`src/rtl/recirculacion_merge.sv`:
```
// recirculacion_merge: per-lane merge of fresh and recirculated words; fresh wins, recirculated words wait in a lane FIFO
module recirculacion_merge #(
    parameter int DATA_WIDTH   = 8,
    parameter int FIFO_DEPTH   = 4,
    parameter int AF_THRESHOLD = 3
) (
    input  logic                  clk,
    input  logic                  reset,
    input  logic [DATA_WIDTH-1:0] data_0,
    input  logic [DATA_WIDTH-1:0] data_1,
    input  logic [DATA_WIDTH-1:0] data_2,
    input  logic [DATA_WIDTH-1:0] data_3,
    input  logic                  valid_0,
    input  logic                  valid_1,
    input  logic                  valid_2,
    input  logic                  valid_3,
    input  logic [DATA_WIDTH-1:0] data_0r,
    input  logic [DATA_WIDTH-1:0] data_1r,
    input  logic [DATA_WIDTH-1:0] data_2r,
    input  logic [DATA_WIDTH-1:0] data_3r,
    input  logic                  valid_0r,
    input  logic                  valid_1r,
    input  logic                  valid_2r,
    input  logic                  valid_3r,
    output logic [DATA_WIDTH-1:0] data_out_0,
    output logic [DATA_WIDTH-1:0] data_out_1,
    output logic [DATA_WIDTH-1:0] data_out_2,
    output logic [DATA_WIDTH-1:0] data_out_3,
    output logic                  valid_out_0,
    output logic                  valid_out_1,
    output logic                  valid_out_2,
    output logic                  valid_out_3,
    output logic                  pause_0,
    output logic                  pause_1,
    output logic                  pause_2,
    output logic                  pause_3,
    output logic                  overflow,
    output logic                  idle_out
);
    localparam int PW = $clog2(FIFO_DEPTH);
    localparam int CW = PW + 1;
    localparam logic [CW-1:0] FULL = CW'(FIFO_DEPTH);
    localparam logic [CW-1:0] AF = CW'(AF_THRESHOLD);
    logic [DATA_WIDTH-1:0] din [4];
    logic [DATA_WIDTH-1:0] rin [4];
    logic [3:0] vin, vr, drop, quiet;
    logic overflow_q, idle_q;
    assign din = '{data_0, data_1, data_2, data_3};
    assign rin = '{data_0r, data_1r, data_2r, data_3r};
    assign vin = {valid_3, valid_2, valid_1, valid_0};
    assign vr = {valid_3r, valid_2r, valid_1r, valid_0r};
    genvar n;
    for (n = 0; n < 4; n++) begin : g_lane
        logic [DATA_WIDTH-1:0] mem_q [FIFO_DEPTH];
        logic [DATA_WIDTH-1:0] dout_q, dout_d;
        logic [PW-1:0] wp_q, rp_q;
        logic [CW-1:0] cnt_q, cnt_d;
        logic vout_q, pause_q, pop, push;
        // A pop frees a slot in the same cycle, so a full FIFO still accepts a push while draining
        always_comb begin
            pop = !vin[n] && cnt_q != '0;
            push = vr[n] && (cnt_q != FULL || pop);
            cnt_d = cnt_q + CW'(push) - CW'(pop);
            dout_d = vin[n] ? din[n] : pop ? mem_q[rp_q] : dout_q;
        end
        assign drop[n] = vr[n] && !push;
        assign quiet[n] = cnt_d == '0 && !vin[n] && !vr[n];
        always_ff @(posedge clk) begin
            if (push) mem_q[wp_q] <= rin[n];
        end
        always_ff @(posedge clk) begin
            if (reset) begin
                wp_q <= '0;
                rp_q <= '0;
                cnt_q <= '0;
                dout_q <= '0;
                vout_q <= 1'b0;
                pause_q <= 1'b0;
            end else begin
                wp_q <= wp_q + PW'(push);
                rp_q <= rp_q + PW'(pop);
                cnt_q <= cnt_d;
                dout_q <= dout_d;
                vout_q <= vin[n] || pop;
                pause_q <= cnt_d >= AF;
            end
        end
    end
    always_ff @(posedge clk) begin
        if (reset) begin
            overflow_q <= 1'b0;
            idle_q <= 1'b1;
        end else begin
            overflow_q <= overflow_q || (|drop);
            idle_q <= &quiet;
        end
    end
    assign data_out_0 = g_lane[0].dout_q;
    assign data_out_1 = g_lane[1].dout_q;
    assign data_out_2 = g_lane[2].dout_q;
    assign data_out_3 = g_lane[3].dout_q;
    assign valid_out_0 = g_lane[0].vout_q;
    assign valid_out_1 = g_lane[1].vout_q;
    assign valid_out_2 = g_lane[2].vout_q;
    assign valid_out_3 = g_lane[3].vout_q;
    assign pause_0 = g_lane[0].pause_q;
    assign pause_1 = g_lane[1].pause_q;
    assign pause_2 = g_lane[2].pause_q;
    assign pause_3 = g_lane[3].pause_q;
    assign overflow = overflow_q;
    assign idle_out = idle_q;
endmodule
```
`config.mk`:
```
export PLATFORM = asap7
export DESIGN_NAME = recirculacion_merge
export DESIGN_NICKNAME = d
export VERILOG_FILES = /design/src/rtl/recirculacion_merge.sv
export SDC_FILE = /design/constraint.sdc
export NUM_CORES = 1
export LEC_CHECK = 0
export BUFFER_PORTS_ARGS = -buffer_cell BUFx4_ASAP7_75t_R
export CAP_MARGIN = 40
export CORE_MARGIN = 1.5
export CORE_UTILIZATION = 29
export CORNER = BC
export CTS_CLUSTER_SIZE = 30
export DETAILED_ROUTE_END_ITERATION = 6
export SYNTH_ARGS = -nofsm -noshare
export SYNTH_HDL_FRONTEND = slang
export SYNTH_SLANG_ARGS = --single-unit
```
`constraint.sdc`:
```
# times in ps, capacitances in fF
create_clock -name clk -period 310 [get_ports clk]
set_clock_uncertainty 10 [all_clocks]
set_input_delay 62 -clock clk [delete_from_list [all_inputs] [get_ports clk]]
set_output_delay 62 -clock clk [all_outputs]
set_load 2 [all_outputs]
```
`asap7_excerpts/config.mk`:
```
# Some lines of asap7/config.mk
# A value set with ?= is a default, which the design's own settings replace.
export DONT_USE_CELLS          = *x1p*_ASAP7* *xp*_ASAP7*
export DONT_USE_CELLS          += SDF* ICG*
export IO_PLACER_H             ?= M4
export IO_PLACER_V             ?= M5
export MIN_ROUTING_LAYER       ?= M2
export MIN_CLK_ROUTING_LAYER   ?= M4
export MAX_ROUTING_LAYER       ?= M7
```
`asap7_excerpts/tech.lef`:
```
# Some lines of asap7/lef/asap7_tech_1x_201209.lef
LAYER M1
  TYPE ROUTING ;
  DIRECTION VERTICAL ;
  PITCH 0.036 ;
  WIDTH 0.018 ;
END M1
LAYER M2
  TYPE ROUTING ;
  DIRECTION HORIZONTAL ;
  WIDTH 0.018 ;
  PITCH 0.045 0.036 ;
END M2
LAYER M3
  TYPE ROUTING ;
  DIRECTION VERTICAL ;
  PITCH 0.036 ;
  WIDTH 0.018 ;
END M3
LAYER M4
  TYPE ROUTING ;
  DIRECTION HORIZONTAL ;
  PITCH 0.048 ;
  WIDTH 0.024 ;
END M4
LAYER M5
  TYPE ROUTING ;
  DIRECTION VERTICAL ;
  PITCH 0.048 ;
  WIDTH 0.024 ;
END M5
LAYER M6
  TYPE ROUTING ;
  DIRECTION HORIZONTAL ;
  PITCH 0.064 ;
  WIDTH 0.032 ;
END M6
LAYER M7
  TYPE ROUTING ;
  DIRECTION VERTICAL ;
  PITCH 0.064 ;
  WIDTH 0.032 ;
  TYPE ROUTING ;
  DIRECTION VERTICAL ;
END M7
# Some lines of asap7/lef/asap7sc7p5t_28_R_1x_220121a.lef
SITE asap7sc7p5t
  CLASS CORE ;
  SIZE 0.054 BY 0.270 ;
END asap7sc7p5t
```
`asap7_excerpts/setRC.tcl`:
```
# Some lines of asap7/setRC.tcl
# kohm/um and fF/um, for estimates until the routed wires are extracted.
set_layer_rc -layer M2 -resistance 4.62311E-02 -capacitance 1.84542E-01
set_layer_rc -layer M3 -resistance 3.63251E-02 -capacitance 1.53955E-01
set_layer_rc -layer M4 -resistance 2.03083E-02 -capacitance 1.89434E-01
set_layer_rc -layer M5 -resistance 1.93005E-02 -capacitance 1.71593E-01
set_layer_rc -layer M6 -resistance 1.18619E-02 -capacitance 1.76146E-01
set_layer_rc -layer M7 -resistance 1.25311E-02 -capacitance 1.47030E-01
set_wire_rc -signal -resistance 3.23151E-02 -capacitance 1.73323E-01
set_wire_rc -clock -resistance 5.13971E-02 -capacitance 1.44549E-01
```
`asap7_excerpts/cells.lib`:
```
/* An excerpt, not the whole library; the values are those that the flow read. Cells: for some kinds
   of gate, the type with the most total area after synthesis. It also covers part of the worst
   setup path after layout. Delay tables are given for some arcs of that path, cut to the rows and
   columns near its slews and loads. Of an arc's conditions, only those that set its delay on the
   path are kept. All files have the units and conditions of the first. Everything else is left out.
   */
/* asap7/lib/NLDM/asap7sc7p5t_AO_RVT_FF_nldm_211120.lib.gz */
library (asap7sc7p5t_AO_RVT_FF_nldm_211120) {
  delay_model : table_lookup;
  capacitive_load_unit (1,ff);
  leakage_power_unit : "1pW";
  time_unit : "1ps";
  voltage_unit : "1V";
  input_threshold_pct_fall : 50;
  input_threshold_pct_rise : 50;
  nom_temperature : 0;
  nom_voltage : 0.77;
  output_threshold_pct_fall : 50;
  output_threshold_pct_rise : 50;
  slew_lower_threshold_pct_fall : 10;
  slew_lower_threshold_pct_rise : 10;
  slew_upper_threshold_pct_fall : 90;
  slew_upper_threshold_pct_rise : 90;
  operating_conditions (PVT_0P77V_0C) {
    process : 1;
    temperature : 0;
    voltage : 0.77;
  }
  lu_table_template (delay_template_7x7_x1) {
    variable_1 : input_net_transition;
    variable_2 : total_output_net_capacitance;
  }
  cell (AO21x1_ASAP7_75t_R) {
    area : 0.08748;
    leakage_power () {
      value : 82.0151;
    }
    pin (Y) {
      direction : output;
      function : "(A1 * A2) + (B)";
      max_capacitance : 46.08;
    }
    pin (A1) {
      direction : input;
      capacitance : 0.620008;
    }
    pin (A2) {
      direction : input;
      capacitance : 0.634173;
    }
    pin (B) {
      direction : input;
      capacitance : 0.634463;
    }
  }
  cell (AO221x1_ASAP7_75t_R) {
    area : 0.1458;
    pin (Y) {
      direction : output;
      function : "(A1 * A2) + (B1 * B2) + (C)";
      max_capacitance : 46.08;
      timing () {
        related_pin : "A1";
        timing_sense : positive_unate;
        timing_type : combinational;
        when : "(A2 * !B1 * !B2 * !C)";
        cell_rise (delay_template_7x7_x1) {
          index_1 ("20, 40, 80");
          index_2 ("1.44, 2.88");
          values ( \
            "26.8135, 31.1992", \
            "31.9914, 36.3843", \
            "39.1079, 43.5215" \
          );
        }
      }
    }
    pin (A1) {
      direction : input;
      capacitance : 0.524398;
    }
    pin (A2) {
      direction : input;
      capacitance : 0.490212;
    }
    pin (B1) {
      direction : input;
      capacitance : 0.570435;
    }
    pin (B2) {
      direction : input;
      capacitance : 0.537586;
    }
    pin (C) {
      direction : input;
      capacitance : 0.534412;
    }
  }
}
/* asap7/lib/NLDM/asap7sc7p5t_SIMPLE_RVT_FF_nldm_211120.lib.gz */
library (asap7sc7p5t_SIMPLE_RVT_FF_nldm_250407) {
  lu_table_template (delay_template_7x7) {
    variable_1 : input_net_transition;
    variable_2 : total_output_net_capacitance;
  }
  cell (AND5x1_ASAP7_75t_R) {
    area : 0.11664;
    pin (Y) {
      direction : output;
      function : "(A * B * C * D * E)";
      max_capacitance : 368.64;
      timing () {
        related_pin : "E";
        timing_sense : positive_unate;
        timing_type : combinational;
        cell_rise (delay_template_7x7) {
          index_1 ("5, 10");
          index_2 ("5.76, 11.52");
          values ( \
            "43.2578, 59.1709", \
            "43.8972, 59.8088" \
          );
        }
      }
    }
    pin (A) {
      direction : input;
      capacitance : 0.565781;
    }
    pin (B) {
      direction : input;
      capacitance : 0.521039;
    }
    pin (C) {
      direction : input;
      capacitance : 0.519626;
    }
    pin (D) {
      direction : input;
      capacitance : 0.519304;
    }
    pin (E) {
      direction : input;
      capacitance : 0.560405;
    }
  }
  cell (FAx1_ASAP7_75t_R) {
    area : 0.20412;
    pin (CON) {
      direction : output;
      function : "(!A * !B) + (!A * !CI) + (!B * !CI)";
      max_capacitance : 46.08;
    }
    pin (SN) {
      direction : output;
      function : "(A * B * !CI) + (A * !B * CI) + (!A * B * CI) + (!A * !B * !CI)";
      max_capacitance : 46.08;
      timing () {
        related_pin : "CI";
        timing_sense : positive_unate;
        timing_type : combinational;
        when : "(!A * B)";
        cell_fall (delay_template_7x7) {
          index_1 ("5, 10, 20");
          index_2 ("0.72, 1.44, 2.88");
          values ( \
            "26.2513, 35.3848, 53.402", \
            "27.638, 36.8233, 54.9027", \
            "30.5261, 39.8049, 57.9584" \
          );
        }
      }
    }
    pin (A) {
      direction : input;
      capacitance : 2.04328;
    }
    pin (B) {
      direction : input;
      capacitance : 2.24198;
    }
    pin (CI) {
      direction : input;
      capacitance : 1.65129;
    }
  }
  cell (NOR2x1_ASAP7_75t_R) {
    area : 0.08748;
    cell_leakage_power : 45.8729;
    leakage_power () {
      value : 45.8729;
    }
    pin (Y) {
      direction : output;
      function : "(!A * !B)";
      max_capacitance : 46.08;
    }
    pin (A) {
      direction : input;
      capacitance : 1.08944;
    }
    pin (B) {
      direction : input;
      capacitance : 1.10419;
    }
  }
  cell (OR5x1_ASAP7_75t_R) {
    area : 0.11664;
    pin (Y) {
      direction : output;
      function : "(A) + (B) + (C) + (D) + (E)";
      max_capacitance : 46.08;
      timing () {
        related_pin : "E";
        timing_sense : positive_unate;
        timing_type : combinational;
        cell_fall (delay_template_7x7) {
          index_1 ("5, 10, 20");
          index_2 ("0.72, 1.44, 2.88");
          values ( \
            "31.5083, 34.6834, 39.835", \
            "32.3439, 35.5111, 40.6736", \
            "33.7983, 36.968, 42.1233" \
          );
        }
      }
    }
    pin (A) {
      direction : input;
      capacitance : 0.56734;
    }
    pin (B) {
      direction : input;
      capacitance : 0.522478;
    }
    pin (C) {
      direction : input;
      capacitance : 0.520474;
    }
    pin (D) {
      direction : input;
      capacitance : 0.52088;
    }
    pin (E) {
      direction : input;
      capacitance : 0.561649;
    }
  }
}
/* asap7/lib/NLDM/asap7sc7p5t_SEQ_RVT_FF_nldm_220123.lib */
library (asap7sc7p5t_SEQ_RVT_FF_nldm_220123) {
  cell (DFFHQNx1_ASAP7_75t_R) {
    area : 0.2916;
    leakage_power () {
      value : 150.698;
    }
    pin (QN) {
      direction : output;
      function : "IQN";
      max_capacitance : 46.08;
    }
    pin (CLK) {
      direction : input;
      capacitance : 0.52201;
    }
    pin (D) {
      direction : input;
      capacitance : 0.62135;
    }
    ff (IQN,IQNN) {
      clocked_on : "CLK";
      next_state : "!D";
    }
  }
}
```
======== The excerpt's cells in the synthesized netlist ========
cells by type
  cell type                      number  area (µm²)
  DFFHQNx1                       198     57.737
  AO21x1                         140     12.247
  NOR2x1                         117     10.235
  FAx1                           4       0.816
  AO221x1                        5       0.729
  AND5x1                         1       0.117
  OR5x1                          1       0.117
  types not in the excerpt (23)  594     56.104
  all cells                      1060    138.102

======== Worst setup path after layout, arc by arc ========
Extracted parasitics: loads include the wires, and delays are computed at the effective capacitance, not at the whole load.
launch
  kind .................................... flip-flop to flip-flop
  launch clock arrival .................... 59.7 ps
arc by arc
  cell type  pins       edges         wire delay to the input (ps)  input transition (ps)  fanout  output load (fF)  cell delay (ps)
  DFFHQNx1   CLK -> QN  rise -> fall  0.0                           11.2                   6       6.22              53.3
  NAND3x1    B -> Y     fall -> rise  0.4                           41.6                   3       2.16              24.2
  AO221x1    A1 -> Y    rise -> rise  0.2                           27.6                   2       2.45              31.8
  NAND2x1    B -> Y     rise -> fall  0.2                           20.0                   1       1.82              10.9
  FAx1       CI -> SN   fall -> fall  0.1                           14.4                   2       1.42              37.7
  OR4x1      D -> Y     fall -> fall  0.2                           32.3                   1       0.79              29.5
  OR5x1      E -> Y     fall -> fall  0.1                           10.4                   1       1.36              35.2
  NOR2x1     A -> Y     fall -> rise  0.1                           14.9                   1       0.69              8.8
  AND5x1     E -> Y     rise -> rise  0.1                           9.5                    1       0.72              29.9
  AO21x2     A2 -> Y    rise -> rise  0.1                           12.1                   1       0.67              15.8
at the end point
  data arrival time ....................... 338.2 ps
  required time ........................... 353.2 ps
  slack ................................... 15.0 ps

==> flow_summary.json <==
{
  "wl_m2_um": 1210,
  "dr_wl_m3_um": 1230,
  "synthAdderAreaFrac": 0.00591,
  "post_drt_via_cell_ratio": 6.84,
  "yosys.area.top_type_share": 0.418,
  "synthTopCellsByCount": "DFFHQNx1, AO21x1, NOR2x1",
  "seq_power_share": 0.387,
  "ys_seq_area_frac": 0.418,
  "cts-resized-gates": 0,
  "slowest_delay_ps": 53,
  "cap_violations": 0,
  "clock.fmax_mhz": 3390,
  "multiInputGateArea_um2": 67.4,
  "cp.required_ps": 353,
  "grt-ovfl-total": 0,
  "die_h_um": 24.8,
  "power.density_mw_per_mm2": 33500,
  "vias": 9040,
  "clkTransAtPathRegs_ps": 12,
  "cts.sinks": 198,
  "max-vdd-ir-drop_v": 0.0130,
  "dp_hpwl_um": 1970,
  "slew_headroom": 0.647,
  "end_kind": "flop",
  "post-cts-setup-buffers": 0,
  "post-route-util": 0.336,
  "synthFlopType": "DFFHQNx1",
  "synthesis.nets": 1138,
  "swShare": 0.310,
  "yosys.area.top_type": "DFFHQNx1",
  "antennaDiodeCount": 0,
  "synth.distinct_cells": 30,
  "hp-class": "in -> reg",
  "ys_async_sr_fraction": 0,
  "netlist_area_um2": 138,
  "wire_per_inst_um": 2.11,
  "power_leakage_nw": 98.2,
  "cts_hold_buffers": 0,
  "root_buffer": "BUFx8",
  "wl_m4_um": 212,
  "crit_chain": "NAND3x1 -> AO221x1 -> NAND2x1 -> FAx1 -> OR4x1 -> OR5x1 -> NOR2x1 -> AND5x1 -> AO21x2",
  "finalCritPeriodShare": 0.952,
  "start_util": 0.294,
  "routed_wirelength_um": 2790,
  "synth_xor_area_frac": 0.0244,
  "layout_min_cycle_time_ps": 295,
  "clockBufferDepth": 2,
  "drive_above_1_share": 0.361,
  "synth_most_common_cell": "DFFHQNx1",
  "synth_cells": 1060,
  "setup_tns_ps": 0,
  "nets": 1227,
  "clkLatencyLatePin_ps": 62,
  "synth-compound-area-share": 0.240,
  "grt_setup_unrepaired": "false",
  "ff_latch_area_um2": 57.7,
  "cp_data_arrival_time_ps": 338,
  "dieArea_um2": 616,
  "core_um2": 470,
  "grt_max_degree": 59,
  "setup_viol": 0,
  "synth_area_leaders": "DFFHQNx1, AO21x1, NOR2x1",
  "place_congestion": 0.526,
  "grt_pass1_vias": 8264,
  "drc_errors": 0,
  "tightestPinTransition_ps": 113,
  "clockPowerShare": 0.213,
  "port_buffers": 115,
  "die_w_um": 24.8,
  "htreeDepth": 4,
  "ant_nets": 0,
  "grt_pass1_wl_um": 4330,
  "area_growth_pct": 14.3,
  "p_switching_mw": 1.64,
  "crit_fanout": 6,
  "ys_warn_count": 1,
  "first_iter_violations": 187,
  "cts_tree": "built",
  "synth_seq_cells": 198,
  "setup.worst_path.class": "reg -> reg",
  "status": "finished, final reports clean",
  "synth_comb_area_leader": "compound AO/OA/AOI/OAI gates",
  "slowest_stage": "DFFHQNx1",
  "p_comb_frac": 0.401,
  "fill_cells": 2166,
  "ios": 116,
  "p_total_mw": 5.29,
  "start_kind": "flop",
  "slew_viol_final": 0,
  "cts_buffers": 17,
  "synth_simple_gate_area_share": 0.218,
  "p_int_mw": 3.65,
  "syn_avg_cell_area_um2": 0.130,
  "placementRows": 80,
  "drt_first_pass_iters": 4,
  "finalHoldViolations": 0,
  "grt_util_all_layers": 0.0556
}
-- power by group through the flow --
| stage | registers [mW] | logic, mW | clock network [mW] |
|---|---|---|---|
| floorplan | 2.01 | 1.93 | 0 |
| global placement | 2.08 | 2.11 | 0 |
| detailed placement | 2.08 | 2.13 | 0 |
| CTS | 2.05 | 2.13 | 1.14 |
| global route | 2.07 | 2.23 | 1.17 |
| finish | 2.04 | 2.12 | 1.12 |
-- path summary, 6_finish.rpt --
check | start | end | slack, ps | cells after the start
worst max-delay path | g_lane[0].cnt_q[0] | idle_out | 15 | 9
worst min-delay path | data_1r[7] | g_lane[1].mem_q[1][7] | 10 | 2
worst max register to register | g_lane[0].cnt_q[0] | idle_out | 15 | 9
worst min register to register | g_lane[1].mem_q[2][7] | g_lane[1].mem_q[2][7] | 35 | 2
-- logic make-up after synthesis --
group           after synthesis
compound gates              314
xor+xnor                     21
fa+ha+maj                     4
buf+inv                     188
flops                       198
simple gates                335
-- registers in the layout (all words and copies together), names as in the netlist, 8 cells and up --
signal,flops
g_lane.mem_q,128
g_lane.cnt_q,12
data_out_0,8
data_out_1,8
data_out_2,8
data_out_3,8
g_lane.rp_q,8
g_lane.wp_q,8
-- cell usage in the layout (no fill, tap or decap), types with 16 or more instances in the layout --
master,count
DFFHQNx1,198
AO21x1,140
NOR2x1,117
BUFx4,115
INVx1,108
OA211x2,83
NAND2x1,70
OA21x2,52
AND2x2,48
OR3x1,36
BUFx3,32
AND3x1,22
OR2x2,17
XNOR2x2,17
AOI211x1,16
BUFx16f,16
-- stage by stage --
step	worst slack [ps]	area (um2)	cells	hold WS [ps]
6_report	15.0	158	1322	10.2
3_5_place_dp	-7.96	149	1290	34.8
4_1_cts	14.2	158	1322	4.90
5_1_grt	6.53	158	1322	5.11
3_3_place_gp	-5.70	149	1290	34.9
2_1_floorplan	2.51	138	1060	34.1
-- cell type report --
cell class	instances	share of cell area
multi-input combinational	674	0.427
sequential	198	0.366
timing repair buffer	148	0.0930
clock buffer	24	0.0461
inverter	110	0.0307
tap	160	0.0296
clock inverter	8	0.00785
-- worst max-delay path, delay by kind of cell, from the launching register on --
family                   cells  cell delay (ps)
AND/OR/NAND/NOR              6              138
adder cells (fa/ha/maj)      1               38
flip-flops                   1               53
AO/OA/AOI/OAI                2               48
-- per-layer routing --
metal  GRT usage  vias to the layer above  part of all wire
M3         0.101                      363              0.44
M2         0.129                     4888              0.43
M1             -                     3698                 -
M6             0                        0                 0
M4        0.0203                       89             0.076
M7             0                        -                 0
M5        0.0242                        2             0.047
No activity file was read; power rests on OpenSTA's default activity.
